===== src/rtl/uart_pkg.sv =====
// uart_pkg
//   Shared types for the UART receive path.
//   rx_ctrl_state_e : receive sequencer states (IDLE, PUSH, ACK, WAIT)
//   rx_entry_t      : one RX FIFO entry, {perr, data[7:0]}
//   RX_DEPTH_DEF    : default RX FIFO depth
package uart_pkg;

  localparam int RX_DEPTH_DEF = 16;

  typedef enum logic [1:0] {
    IDLE = 2'd0,
    PUSH = 2'd1,
    ACK  = 2'd2,
    WAIT = 2'd3
  } rx_ctrl_state_e;

  typedef struct packed {
    logic       perr;
    logic [7:0] data;
  } rx_entry_t;

endpackage


===== src/rtl/uart_rx_fifo.sv =====
// uart_rx_fifo
//   DEPTH-entry RX FIFO with first-word-fall-through head.
//   Flush has priority over push and pop; a push into a full FIFO is
//   accepted only when a pop frees a slot in the same cycle.
// Ports
//   clk, rst_n   clock, asynchronous active-low reset
//   push_i       write wr_entry_i at the tail
//   wr_entry_i   entry to write
//   pop_i        drop the head (ignored while empty)
//   flush_i      empty the FIFO on the next edge
//   head_o       current head entry (meaningless while empty_o)
//   level_o      entries held, 0..DEPTH
//   full_o       level_o == DEPTH
//   empty_o      level_o == 0
//   push_ok_o    push accepted this cycle
//   pop_ok_o     pop accepted this cycle
module uart_rx_fifo
  import uart_pkg::*;
#(
  parameter int  DEPTH = RX_DEPTH_DEF,
  localparam int AW    = $clog2(DEPTH)
) (
  input  logic      clk,
  input  logic      rst_n,
  input  logic      push_i,
  input  rx_entry_t wr_entry_i,
  input  logic      pop_i,
  input  logic      flush_i,
  output rx_entry_t head_o,
  output logic [AW:0] level_o,
  output logic      full_o,
  output logic      empty_o,
  output logic      push_ok_o,
  output logic      pop_ok_o
);

  rx_entry_t       mem [DEPTH];
  logic [AW-1:0]   wr_ptr_reg;
  logic [AW-1:0]   rd_ptr_reg;
  logic [AW:0]     level_reg;

  assign full_o  = (level_reg == (AW+1)'(DEPTH));
  assign empty_o = (level_reg == '0);

  // The pop is evaluated first so that a full FIFO can still accept a
  // push in the cycle its head is being read out.
  assign pop_ok_o  = pop_i && !flush_i && !empty_o;
  assign push_ok_o = push_i && !flush_i && (!full_o || pop_ok_o);

  // Pointers are AW bits wide, so they wrap modulo DEPTH for free.
  always_ff @(posedge clk or negedge rst_n) begin
    if (!rst_n) begin
      wr_ptr_reg <= '0;
      rd_ptr_reg <= '0;
      level_reg  <= '0;
    end else if (flush_i) begin
      wr_ptr_reg <= '0;
      rd_ptr_reg <= '0;
      level_reg  <= '0;
    end else begin
      if (push_ok_o) wr_ptr_reg <= wr_ptr_reg + 1'b1;
      if (pop_ok_o)  rd_ptr_reg <= rd_ptr_reg + 1'b1;
      case ({push_ok_o, pop_ok_o})
        2'b10:   level_reg <= level_reg + 1'b1;
        2'b01:   level_reg <= level_reg - 1'b1;
        default: level_reg <= level_reg;
      endcase
    end
  end

  // Storage carries no reset; only the pointers define what is valid.
  always_ff @(posedge clk) begin
    if (push_ok_o) mem[wr_ptr_reg] <= wr_entry_i;
  end

  assign head_o  = mem[rd_ptr_reg];
  assign level_o = level_reg;

endmodule


===== src/rtl/uart_rx_ctrl.sv =====
// uart_rx_ctrl
//   Sequences the UART receiver: captures each completed frame with its
//   parity status into the RX FIFO, returns the one-cycle host_read_o
//   acknowledge that re-arms the receiver, and reports FIFO status,
//   sticky overrun, level interrupt and (optionally) RX timeout.
// Build option
//   UART_RX_TIMEOUT_EN : when defined, a rx_tick_i counter raises the sticky
//                        timeout_o after TIMEOUT_TICKS idle ticks with data
//                        waiting, and timeout_o is ORed into rx_irq_o.
//                        When undefined, timeout_o is 0 and rx_tick_i unused.
// Ports
//   clk, rst_n       clock, asynchronous active-low reset
//   rx_done_i        frame-complete level from receiver, held until ack
//   rx_data_i        received data byte
//   parity_error_i   parity flag, valid in the first rx_done_i cycle
//   rx_tick_i        16x baud tick (timeout only)
//   host_read_o      one-cycle acknowledge to the receiver
//   pop_i            host read of RX data register
//   flush_i          synchronous FIFO clear
//   irq_thresh_i     level interrupt threshold (0 behaves as 1)
//   overrun_clr_i    clear sticky overrun
//   rd_data_o        FIFO head {23'b0, perr, data}, 0 while empty
//   level_o          entries held
//   empty_o, full_o  FIFO status
//   overrun_o        sticky: frame arrived while FIFO full
//   rx_irq_o         registered level >= threshold (| timeout_o)
//   timeout_o        sticky RX timeout
module uart_rx_ctrl
  import uart_pkg::*;
#(
  parameter int  DEPTH         = RX_DEPTH_DEF,
  parameter int  TIMEOUT_TICKS = 640,
  localparam int AW            = $clog2(DEPTH)
) (
  input  logic          clk,
  input  logic          rst_n,
  input  logic          rx_done_i,
  input  logic [7:0]    rx_data_i,
  input  logic          parity_error_i,
  input  logic          rx_tick_i,
  output logic          host_read_o,
  input  logic          pop_i,
  input  logic          flush_i,
  input  logic [AW:0]   irq_thresh_i,
  input  logic          overrun_clr_i,
  output logic [31:0]   rd_data_o,
  output logic [AW:0]   level_o,
  output logic          empty_o,
  output logic          full_o,
  output logic          overrun_o,
  output logic          rx_irq_o,
  output logic          timeout_o
);

  rx_ctrl_state_e state_reg, state_next;
  rx_entry_t      hold_reg, hold_next;
  rx_entry_t      head;
  logic           push_req;
  logic           push_ok;
  logic           pop_ok;
  logic           overrun_reg;
  logic           irq_reg;
  logic [AW:0]    thresh_eff;

  always_ff @(posedge clk or negedge rst_n) begin
    if (!rst_n) begin
      state_reg <= IDLE;
      hold_reg  <= '0;
    end else begin
      state_reg <= state_next;
      hold_reg  <= hold_next;
    end
  end

  // Parity is only valid in the first rx_done_i cycle, so the frame is
  // latched on leaving IDLE. WAIT blocks re-capture of a level that the
  // receiver has not yet dropped after the acknowledge.
  always_comb begin
    state_next  = state_reg;
    hold_next   = hold_reg;
    host_read_o = 1'b0;
    push_req    = 1'b0;
    case (state_reg)
      IDLE: begin
        if (rx_done_i) begin
          hold_next.perr = parity_error_i;
          hold_next.data = rx_data_i;
          state_next     = PUSH;
        end
      end
      PUSH: begin
        push_req   = 1'b1;
        state_next = ACK;
      end
      ACK: begin
        host_read_o = 1'b1;
        state_next  = WAIT;
      end
      WAIT: begin
        if (!rx_done_i) state_next = IDLE;
      end
      default: state_next = IDLE;
    endcase
  end

  uart_rx_fifo #(
    .DEPTH (DEPTH)
  ) u_fifo (
    .clk        (clk),
    .rst_n      (rst_n),
    .push_i     (push_req),
    .wr_entry_i (hold_reg),
    .pop_i      (pop_i),
    .flush_i    (flush_i),
    .head_o     (head),
    .level_o    (level_o),
    .full_o     (full_o),
    .empty_o    (empty_o),
    .push_ok_o  (push_ok),
    .pop_ok_o   (pop_ok)
  );

  assign rd_data_o = empty_o ? 32'd0 : {23'd0, head};

  // A rejected push is an overrun unless the flush is what discarded it.
  // A new overrun beats a same-cycle clear.
  always_ff @(posedge clk or negedge rst_n) begin
    if (!rst_n) begin
      overrun_reg <= 1'b0;
    end else if (push_req && !push_ok && !flush_i) begin
      overrun_reg <= 1'b1;
    end else if (overrun_clr_i) begin
      overrun_reg <= 1'b0;
    end
  end
  assign overrun_o = overrun_reg;

  // A zero threshold would fire on an empty FIFO; treat it as 1.
  assign thresh_eff = (irq_thresh_i == '0) ? (AW+1)'(1) : irq_thresh_i;

  always_ff @(posedge clk or negedge rst_n) begin
    if (!rst_n) irq_reg <= 1'b0;
    else        irq_reg <= (level_o >= thresh_eff);
  end

`ifdef UART_RX_TIMEOUT_EN
  localparam int TW = $clog2(TIMEOUT_TICKS + 1);

  logic [TW-1:0] tick_cnt_reg;
  logic          timeout_reg;
  logic          cnt_clr;

  // The counter only measures idle time with data waiting.
  assign cnt_clr = empty_o || push_ok || pop_ok || flush_i;

  always_ff @(posedge clk or negedge rst_n) begin
    if (!rst_n) begin
      tick_cnt_reg <= '0;
      timeout_reg  <= 1'b0;
    end else begin
      if (cnt_clr) begin
        tick_cnt_reg <= '0;
      end else if (rx_tick_i && (tick_cnt_reg != TW'(TIMEOUT_TICKS))) begin
        tick_cnt_reg <= tick_cnt_reg + 1'b1;
      end

      if (pop_ok || flush_i) begin
        timeout_reg <= 1'b0;
      end else if (!cnt_clr && rx_tick_i &&
                   (tick_cnt_reg == TW'(TIMEOUT_TICKS - 1))) begin
        timeout_reg <= 1'b1;
      end
    end
  end

  assign timeout_o = timeout_reg;
`else
  logic unused_ok;
  assign unused_ok = ^{rx_tick_i, pop_ok, (TIMEOUT_TICKS > 0)};
  assign timeout_o = 1'b0;
`endif

  assign rx_irq_o = irq_reg | timeout_o;

endmodule

===== config.mk =====
export PLATFORM = asap7
export DESIGN_NAME = uart_rx_ctrl
export DESIGN_NICKNAME = d
export VERILOG_FILES = /design/src/rtl/uart_pkg.sv /design/src/rtl/uart_rx_fifo.sv /design/src/rtl/uart_rx_ctrl.sv
export SDC_FILE = /design/constraint.sdc
export NUM_CORES = 1
export LEC_CHECK = 0
export BUFFER_PORTS_ARGS = -buffer_cell BUFx2_ASAP7_75t_R
export CAP_MARGIN = 40
export CORE_MARGIN = 2.5
export CORE_UTILIZATION = 40
export CORNER = BC
export DETAILED_ROUTE_END_ITERATION = 10
export GPL_ROUTABILITY_DRIVEN = 0
export PLACE_DENSITY_LB_ADDON = 0.08
export RECOVER_POWER = 50
export SLEW_MARGIN = 5
export SYNTH_ARGS = -nofsm -noshare
export SYNTH_HDL_FRONTEND = slang
export SYNTH_SLANG_ARGS = --single-unit

===== constraint.sdc =====
# times in ps, capacitances in fF
create_clock -name clk -period 335 [get_ports clk]
set_input_delay 0 -clock clk [delete_from_list [all_inputs] [get_ports clk]]
set_output_delay 0 -clock clk [all_outputs]
set_load 1 [all_outputs]

==> impl_metrics.csv, run 1 <==
group,metric,value,unit
placed_design,pre_cts_ws,74.1,ps
run_status,status,"complete, no violations",
cells_and_area,n_fill_cell,1588,
timing,fin_tns_setup,0,ps
placed_design,dp_hpwl,1970,um
cells_and_area,fin_cells,1223,
timing,min_period_over_period,89.3,%
critical_path,max_stage_delay,47,ps
cells_and_area,syn_to_final_growth,11.1,%
clock_network,clkTransAtPathRegs,13,ps
routing,ant_nets,0,
power_and_ir_drop,power_per_cell_area,21900,nW/um^2
routing,wl_m4,228,um
floorplanning,die_w,22.8,um
synthesis,synth_most_common_cell,"DFFHQNx1",
cells_and_area,largest_reg_flops,144,
global_routing,grt_pass1_vias,7857,
global_routing,grt_max_degree,81,
floorplanning,row_count,65,
synthesis,synthTopCellsByCount,"DFFHQNx1 (144), NAND2x1 (130), AND2x2 (108)",
synthesis,yosysUniqueCellTypes,44,
power_and_ir_drop,ir_worst_vdd,5.42,mV
timing,grt_setup_unrepaired,"no",
critical_path,crit_arrival,299,ps
timing,hold_viol,0,
synthesis,syn-cell-area,127,um^2
floorplanning,dieArea,520,um^2
routing,wl,2910,um
critical_path,cp-start-kind,"flip-flop",
floorplanning,start_util,40.7,%
timing,clock_skew,5.24,ps
routing,drtIter0Drc,199,
routing,vias_per_cell,6.92,
critical_path,crit_chain,"INVx1 -> BUFx3 -> NOR2x1 -> OA211x2 -> OR4x1 -> AND3x1 -> BUFx2",
clock_network,clockBufferDepth,2,
synthesis,synth-main-ff-cell,"DFFHQNx1",
timing,relSlewSlack,48.1,%
synthesis,synthCells,990,
timing,tightest_slew,166,ps
critical_path,critPathRequiredTime,335,ps
critical_path,critPathMaxFanout,19,
synthesis,yosys_warnings,1,
clock_network,insertion_delay,65,ps
job,drv_cap,0,
timing,fin_crit,299,ps
clock_network,cts.sinks,170,
power_and_ir_drop,leakage,95.3,nW
routing,drt-m2-wl,1220,um
cells_and_area,drive_above_1_share,37.8,%
clock_network,cts_buffers,17,
clock_network,cts-root-buf,"BUFx4",
routing,route.m3.wl,1410,um
cells_and_area,num-nets-final,1103,
critical_path,critPathKind,"reg -> out",
global_routing,grt_overflow,0,
placed_design,io_buffers,38,
routing,avgRoutedWirePerCell,2.38,um
clock_network,cts_htree_levels,4,
global_routing,grt_pass1_wl,4390,um
clock_network,cts_tree,"done",
placed_design,dp_cells,1113,
floorplanning,core_region_area,311,um^2
routing,firstDrtPassIters,4,
synthesis,yosysTopAreaCell,"DFFHQNx1",
timing,fmax,3340,MHz
critical_path,critPathCaptureType,"primary output",
floorplanning,ios,64,
floorplanning,die_y,22.8,um
global_routing,grt_usage,6.88,%
synthesis,synth_top_area_share,33.2,%
synthesis,ys_seq_elements,170,
routing,drc,0,
synthesis,yosys-top-cells-area,"DFFHQNx1 (33%), AOI21x1 (9.2%), NAND2x1 (9.0%), DFFASRHQNx1 (7.8%), AND2x2 (7.5%)",
min_path,holdCritPathClass,"in -> reg",
synthesis,seq_area_frac_synth,40.9,%
cells_and_area,n_antenna_cell,0,
timing,fin_ws,35.8,ps
routing,vias,8467,
synthesis,avgSynthCellArea,0.128,um^2
synthesis,synthArstFlopShare,15.3,%
timing,slew_violations,0,
critical_path,critPathSlowestCell,"OA211x2",
timing,setup_viol,0,
## routing by layer
layer / part of all wire, % / vias to the layer above / global-route usage, %
M6: 0.034 / 0 / 0
M1: - / 3397 / -
M3: 49 / 311 / 13.9
M4: 7.8 / 55 / 2.57
M7: 0 / - / 0
M5: 1.8 / 4 / 1.40
M2: 42 / 4700 / 15.4
## cells in the final DEF (no fill, tap or decap), types with 2 or more instances in the layout
master	count
AND3x1	28
FAx1	2
DFFHQNx1	144
TIEHIx1	26
OA211x2	74
OAI21x1	2
BUFx2	121
OR2x2	3
AO21x1	15
AND5x1	7
AO221x1	3
DFFASRHQNx1	26
NAND2x1	130
OR4x1	26
BUFx3	3
BUFx4f	3
BUFx6f	2
AND2x2	109
NOR2x1	21
OA21x2	65
AOI21x1	100
INVx1	96
BUFx24	6
MAJx2	3
TIELOx1	24
OR3x1	12
AND4x1	10
BUFx10	16
## worst max-delay path: cells and delay by family, from the launching register on
kind | cells | cell delay [ps]
flops | 1 | 43
simple gates | 3 | 91
buf+inv | 3 | 50
compound gates | 1 | 47
## repair_timing
action / in CTS / in global routing
setup buffers: 0 / 0
setup endpoints to repair: 0 / 2
gates resized for setup: 0 / 0
endpoints found under the hold margin: 52 / 0
hold buffers: 78 / 0
## power by group
group,leakage (nW),internal (mW),switching (mW)
Sequential,22.6,0.927,0.252
Combinational,66.0,0.506,0.515
Clock,6.75,0.577,0.309
## cells by family (layout without fill, tap and decap cells)
group | after synthesis | in the layout | synth area share, %
flip-flops | 170 | 170 | 40.9
other | 2 | 50 | 0.0691
buffers and inverters | 197 | 252 | 9.60
adder cells (fa/ha/maj) | 5 | 5 | 0.633
AO/OA/AOI/OAI | 263 | 263 | 23.3
AND/OR/NAND/NOR | 351 | 351 | 25.2
XOR/XNOR | 2 | 2 | 0.265
## final timing paths
kind | to | start | depth (start not counted) | slack (ps)
worst max-delay path | rd_data_o[2] | u_fifo.rd_ptr_reg[1] | 7 | 36
worst min-delay path | state_reg[0] | rx_done_i | 6 | 5
max in group asynchronous | u_fifo.wr_ptr_reg[0] | rst_n | 6 | 298
worst max register to register | u_fifo.rd_ptr_reg[3] | u_fifo.level_o[3] | 8 | 60
min in group asynchronous | hold_reg[1] | rst_n | 6 | 7
worst min register to register | u_fifo.mem[12][2] | u_fifo.mem[12][2] | 1 | 37
## final cells by class
cell class	instances	area, um^2	area share (%)
flip-flops and latches	170	51.8	36.9
repair buffers	123	9.16	6.51
tie cells	50	2.19	1.55
multi-input cells	621	62.4	44.4
inverters	97	4.27	3.04
clock buffers	30	6.79	4.83
clock inverters	2	0.219	0.155
well taps	130	3.79	2.69
## per-stage QoR
step / util (%) / area [um^2] / total power [mW] / hold WS (ps)
2_1_floorplan: - / 129 / 2.00 / -16.9
3_3_place_gp: 41.3 / 128 / 2.20 / 14.9
3_5_place_dp: 41.3 / 128 / 2.20 / 15.0
4_1_cts: 45.3 / 141 / 3.13 / 1.05
5_1_grt: 45.3 / 141 / 3.19 / 1.51
6_report: 45.3 / 141 / 3.09 / 5.33
Note: power is estimated with default switching activity, not from simulation.
==> run 2: changes to the inputs <==
Settings changed: ABC_AREA set to 1, CORE_ASPECT_RATIO set to 0.9.
==> run 2 against run 1 <==
Compared with the run above: critical endpoint is now rd_data_o[4]; largest cell class unchanged; final cell count decreased by 6.1%; critical path depth unchanged; via count increased by 2.5%; critical path type unchanged; core utilization increased by 0.86 points; highest routed layer is now M5; non-clock buffer count increased by 13.
==> impl_metrics.csv, run 2 <==
group,metric,value,unit
routing,avgRoutedWirePerCell,2.62,um
placed_design,io_buffers,38,
synthesis,synth_top_area_share,34.1,%
cells_and_area,fin_cells,1149,
min_path,holdCritPathClass,"in -> reg",
timing,fin_tns_setup,0,ps
routing,drc,0,
timing,fmax,3250,MHz
routing,firstDrtPassIters,4,
synthesis,synthArstFlopShare,15.3,%
routing,vias_per_cell,7.55,
cells_and_area,num-nets-final,1039,
synthesis,yosys_warnings,1,
clock_network,cts_htree_levels,4,
power_and_ir_drop,ir_worst_vdd,5.14,mV
cells_and_area,largest_reg_flops,144,
global_routing,grt_pass1_vias,7606,
critical_path,critPathKind,"reg -> out",
placed_design,place_area,126,um^2
critical_path,critPathSlowestCell,"DFFASRHQNx1",
critical_path,critPathMaxFanout,15,
placed_design,dp_hpwl,1960,um
global_routing,grt_pass1_wl,4490,um
clock_network,cts_buffers,17,
synthesis,seq_area_frac_synth,42.1,%
critical_path,crit_family,"buffers and inverters",
critical_path,crit_chain,"INVx1 -> BUFx3 -> NOR2x1 -> AOI211x1 -> OAI21x1 -> AOI21x1 -> BUFx2",
cells_and_area,regArea,51.8,um^2
cells_and_area,drive_above_1_share,22.6,%
cells_and_area,multi_input_area,61.3,um^2
run_status,status,"complete, no violations",
placed_design,dp_cells,1039,
global_routing,grt_max_degree,58,
clock_network,clockBufferDepth,2,
clock_network,clkTransAtPathRegs,15,ps
floorplanning,die_y,21.7,um
timing,clock_skew,4.21,ps
floorplanning,row_count,60,
synthesis,yosys-top-cells-area,"DFFHQNx1 (34%), AO21x1 (17%), OAI21x1 (13%), DFFASRHQNx1 (8.0%), BUFx2 (5.2%)",
cells_and_area,design_area,138,um^2
routing,ant_nets,0,
synthesis,ys_seq_elements,170,
synthesis,yosysTopAreaCell,"DFFHQNx1",
clock_network,cts_tree,"done",
clock_network,post-cts-setup-buffers,0,
global_routing,grt_usage,7.09,%
synthesis,avgSynthCellArea,0.135,um^2
timing,hold_viol,0,
timing,setup_viol,0,
power_and_ir_drop,leakage,82.9,nW
power_and_ir_drop,power,3.00,mW
routing,wl,3010,um
critical_path,crit_buf_inv,3,
synthesis,syn-cell-area,123,um^2
clock_network,cts-root-buf,"BUFx4",
timing,relSlewSlack,52.1,%
synthesis,yosysUniqueCellTypes,36,
routing,vias,8677,
timing,fin_crit,308,ps
cells_and_area,n_antenna_cell,0,
floorplanning,die_w,23.5,um
routing,drtIter0Drc,158,
cells_and_area,n_fill_cell,1509,
timing,grt_setup_unrepaired,"no",
cells_and_area,layout_commonest_cell,"AO21x1",
critical_path,max_stage_delay,43,ps
synthesis,synthCells,911,
critical_path,crit_arrival,308,ps
floorplanning,core_region_area,298,um^2
synthesis,synth-main-ff-cell,"DFFHQNx1",
timing,min_period_over_period,91.9,%
job,drv_cap,0,
critical_path,critPathRequiredTime,335,ps
timing,slew_violations,0,
floorplanning,dieArea,509,um^2
global_routing,grt_overflow,0,
synthesis,synthTopCellsByCount,"AO21x1 (241), DFFHQNx1 (144), OAI21x1 (134)",
cells_and_area,post-route-util,46.1,%
critical_path,critPathCaptureType,"primary output",
critical_path,cp-start-kind,"flip-flop",
floorplanning,start_util,41.3,%
power_and_ir_drop,power_per_cell_area,21800,nW/um^2
cells_and_area,final_cell_mix,"AO21x1 (241), DFFHQNx1 (144), OAI21x1 (134)",
clock_network,cts.sinks,170,
clock_network,insertion_delay,64,ps
cells_and_area,syn_to_final_growth,11.6,%
timing,tightest_slew,153,ps
synthesis,synth_most_common_cell,"AO21x1",
floorplanning,ios,64,
## run 2: power breakdown
part	total [mW]	internal [mW]	leakage, nW	switching (mW)
registers	1.06	0.910	21.3	0.147
clock network	0.747	0.406	5.28	0.341
logic	1.19	0.498	56.4	0.694
total	3.00	1.81	82.9	1.18
## run 2: cell families after synthesis
| logic type | synth area share (%) |
|---|---|
| AO/OA/AOI/OAI | 40.4 |
| buffers and inverters | 7.64 |
| adder cells (fa/ha/maj) | 0.331 |
| AND/OR/NAND/NOR | 8.99 |
| XOR/XNOR | 0.520 |
| flip-flops | 42.1 |
| other | 0.0710 |
## run 2: repair_timing
action                                  in CTS  in global routing
hold buffers                                78                  0
gates resized for setup                      0                  1
endpoints found under the setup margin       0                  1
endpoints found under the hold margin       52                  0
## run 2: layout make-up
| class | instances | area share (%) |
|---|---|---|
| inverters | 41 | 1.35 |
| multi-input cells | 600 | 44.6 |
| tie cells | 50 | 1.59 |
| clock inverters | 10 | 1.29 |
| flip-flops and latches | 170 | 37.7 |
| repair buffers | 136 | 7.67 |
| clock buffers | 22 | 3.31 |
| well taps | 120 | 2.54 |
## run 2: per-layer routing
layer	vias up	track usage (%)	wire length, um
M2	4961	17.2	1310
M4	57	1.92	199
M3	369	13.8	1430
M5	0	1.43	70
M6	0	0	0
M1	3290	-	-
M7	-	0	0
## run 2: worst paths after layout
kind / from / endpoint / slack (ps) / cells after the start
worst max-delay path: u_fifo.rd_ptr_reg[1] / rd_data_o[4] / 27 / 7
worst min-delay path: irq_thresh_i[2] / irq_reg / 3 / 8
worst max register to register: u_fifo.level_o[4] / u_fifo.mem[11][5] / 36 / 6
worst min register to register: u_fifo.mem[12][7] / u_fifo.mem[12][7] / 42 / 2
max in group asynchronous: rst_n / hold_reg[3] / 305 / 6
min in group asynchronous: rst_n / u_fifo.level_o[2] / 4 / 6
## run 2: tightest hold or removal path, stage by stage
cell	delay (ps)
BUFx2	13
AOI21x1	8
AOI21x1	7
BUFx2	12
OAI21x1	5
BUFx2	12
BUFx2	12
BUFx2	12
## run 2: stage by stage
stage / setup WS [ps] / hold slack [ps]
global placement: 76.3 / 14.8
global route: 12.1 / 1.59
detailed placement: 76.6 / 14.9
CTS: 10.3 / 0.849
finish: 27.3 / 3.28
floorplan: 54.2 / -16.9
==> run 3: changes to the inputs <==
Settings changed: ABC_AREA 1 to not set.
==> run 3 against run 2 <==
Compared with the run above: the run now ends with hold timing unresolved; first-iteration DRC count down 5.7%; clock skew up 1.1 ps; via count up 0.30%; global-route usage down 0.22 points; sequential power up 9%; final cell count up 6.7%; final area up 2.2%; die area up 2.1%; setup slack better by 10 ps; routed wire length down 0.63%; critical path depth unchanged; non-clock buffer count down 2.
==> impl_metrics.csv, run 3 (synthesized netlist as in run 1, its figures left out) <==
group,metric,value,unit
timing,grt_setup_unrepaired,"no",
placed_design,place_area,129,um^2
timing,tightest_slew,157,ps
global_routing,m4_usage,1.86,%
global_routing,grt-busiest-layer,"M2",
routing,firstDrtPassIters,4,
timing,relSlewSlack,50.9,%
placed_design,dp_hpwl,2020,um
placed_design,pre_cts_ws,68.6,ps
floorplanning,ios,64,
run_status,violations,"hold timing",
global_routing,grt_overflow,0,
critical_path,critPathRequiredTime,335,ps
timing,fin_crit,298,ps
power_and_ir_drop,leakage,95.1,nW
routing,wl,2990,um
floorplanning,die_w,23.8,um
clock_network,clockBufferDepth,2,
timing,fin_tns_setup,0,ps
cells_and_area,n_antenna_cell,0,
floorplanning,row_count,61,
timing,fmax,3360,MHz
routing,drtIter0Drc,149,
timing,min_period_over_period,88.8,%
routing,vias,8703,
placed_design,io_buffers,38,
run_status,status,"finished, violations left",
clock_network,insertion_delay,65,ps
timing,fin_ws,37.4,ps
floorplanning,dieArea,520,um^2
critical_path,critPathMaxFanout,19,
global_routing,grt_max_degree,57,
timing,hold_viol,1,
clock_network,cts-root-buf,"BUFx4",
critical_path,crit_arrival,298,ps
floorplanning,core_region_area,308,um^2
cells_and_area,layout_commonest_cell,"DFFHQNx1",
critical_path,cp-start-kind,"flip-flop",
timing,clock_skew,5.30,ps
cells_and_area,drive_above_1_share,38.4,%
routing,avgRoutedWirePerCell,2.44,um
job,drv_cap,0,
cells_and_area,design_area,141,um^2
cells_and_area,largest_reg_flops,144,
timing,hold_slack,-0.115,ps
cells_and_area,syn_to_final_growth,11.0,%
clock_network,clkTransAtPathRegs,19,ps
power_and_ir_drop,power_per_cell_area,20700,nW/um^2
floorplanning,die_y,21.9,um
routing,vias_per_cell,7.10,
global_routing,m3_usage,13.5,%
timing,slew_violations,0,
clock_network,cts_buffers,17,
clock_network,cts_htree_levels,4,
clock_network,cts_tree,"done",
floorplanning,start_util,41.2,%
min_path,holdCritPathClass,"in -> async",
global_routing,grt_pass1_vias,7755,
power_and_ir_drop,power,2.92,mW
clock_network,cts.sinks,170,
cells_and_area,post-route-util,45.7,%
critical_path,critPathCaptureType,"primary output",
cells_and_area,num-nets-final,1114,
global_routing,use_m2,16.3,%
timing,setup_viol,0,
critical_path,critPathKind,"reg -> out",
cells_and_area,final_cell_mix,"DFFHQNx1 (144), NAND2x1 (130), BUFx2 (117)",
power_and_ir_drop,ir_worst_vdd,8.10,mV
placed_design,dp_cells,1115,
global_routing,grt_usage,6.87,%
cells_and_area,fin_cells,1226,
routing,ant_nets,0,
global_routing,grt_pass1_wl,4440,um
routing,drc,0,
[run 3: area by class of cell]
cell class / instances / area, um^2
Multi-Input combinational cell: 621 / 62.4
Sequential cell: 170 / 51.8
Clock inverter: 13 / 2.19
Fill cell: 1650 / 167
Tie cell: 50 / 2.19
Timing Repair Buffer: 134 / 10.5
Clock buffer: 19 / 3.62
Tap cell: 122 / 3.56
Inverter: 97 / 4.27
[run 3: power by group]
| group | leakage, nW | internal (mW) | switching [mW] |
|---|---|---|---|
| combinational | 68.0 | 0.552 | 0.534 |
| sequential | 22.6 | 0.926 | 0.235 |
| clock | 4.47 | 0.330 | 0.339 |
| total | 95.1 | 1.81 | 1.11 |
[run 3: final timing paths]
path	start	endpoint	slack (ps)	cells past startpoint
worst min register to register	u_fifo.mem[12][7]	u_fifo.mem[12][7]	37	1
min in group clk	flush_i	u_fifo.wr_ptr_reg[1]	5	6
max in group asynchronous	rst_n	u_fifo.wr_ptr_reg[3]	298	6
worst min-delay path	rst_n	hold_reg[1]	-0.1	6
worst max-delay path	u_fifo.rd_ptr_reg[1]	rd_data_o[6]	37	7
worst max register to register	u_fifo.level_o[3]	u_fifo.rd_ptr_reg[3]	57	8
[run 3: critical path, cell delays in order (launching register included)]
cell,delay [ps]
DFFASRHQNx1,43
INVx1,8
BUFx3,21
NOR2x1,48
OA211x2,48
OR4x1,26
AND3x1,15
BUFx2,14
[run 3: layer usage]
| metal | up-vias | part of all wire, % | wire length (um) |
|---|---|---|---|
| M1 | 3418 | - | - |
| M2 | 4880 | 43 | 1280 |
| M3 | 334 | 48 | 1440 |
| M4 | 71 | 6.3 | 187 |
| M5 | 0 | 2.9 | 87 |
| M6 | 0 | 0 | 0 |
| M7 | - | 0 | 0 |
[run 3: what timing repair did]
action | CTS | global route
hold endpoints to repair | 52 | 0
hold buffers | 75 | 0
setup endpoints to repair | 0 | 1
setup buffers | 0 | 4
resized for setup | 0 | 0
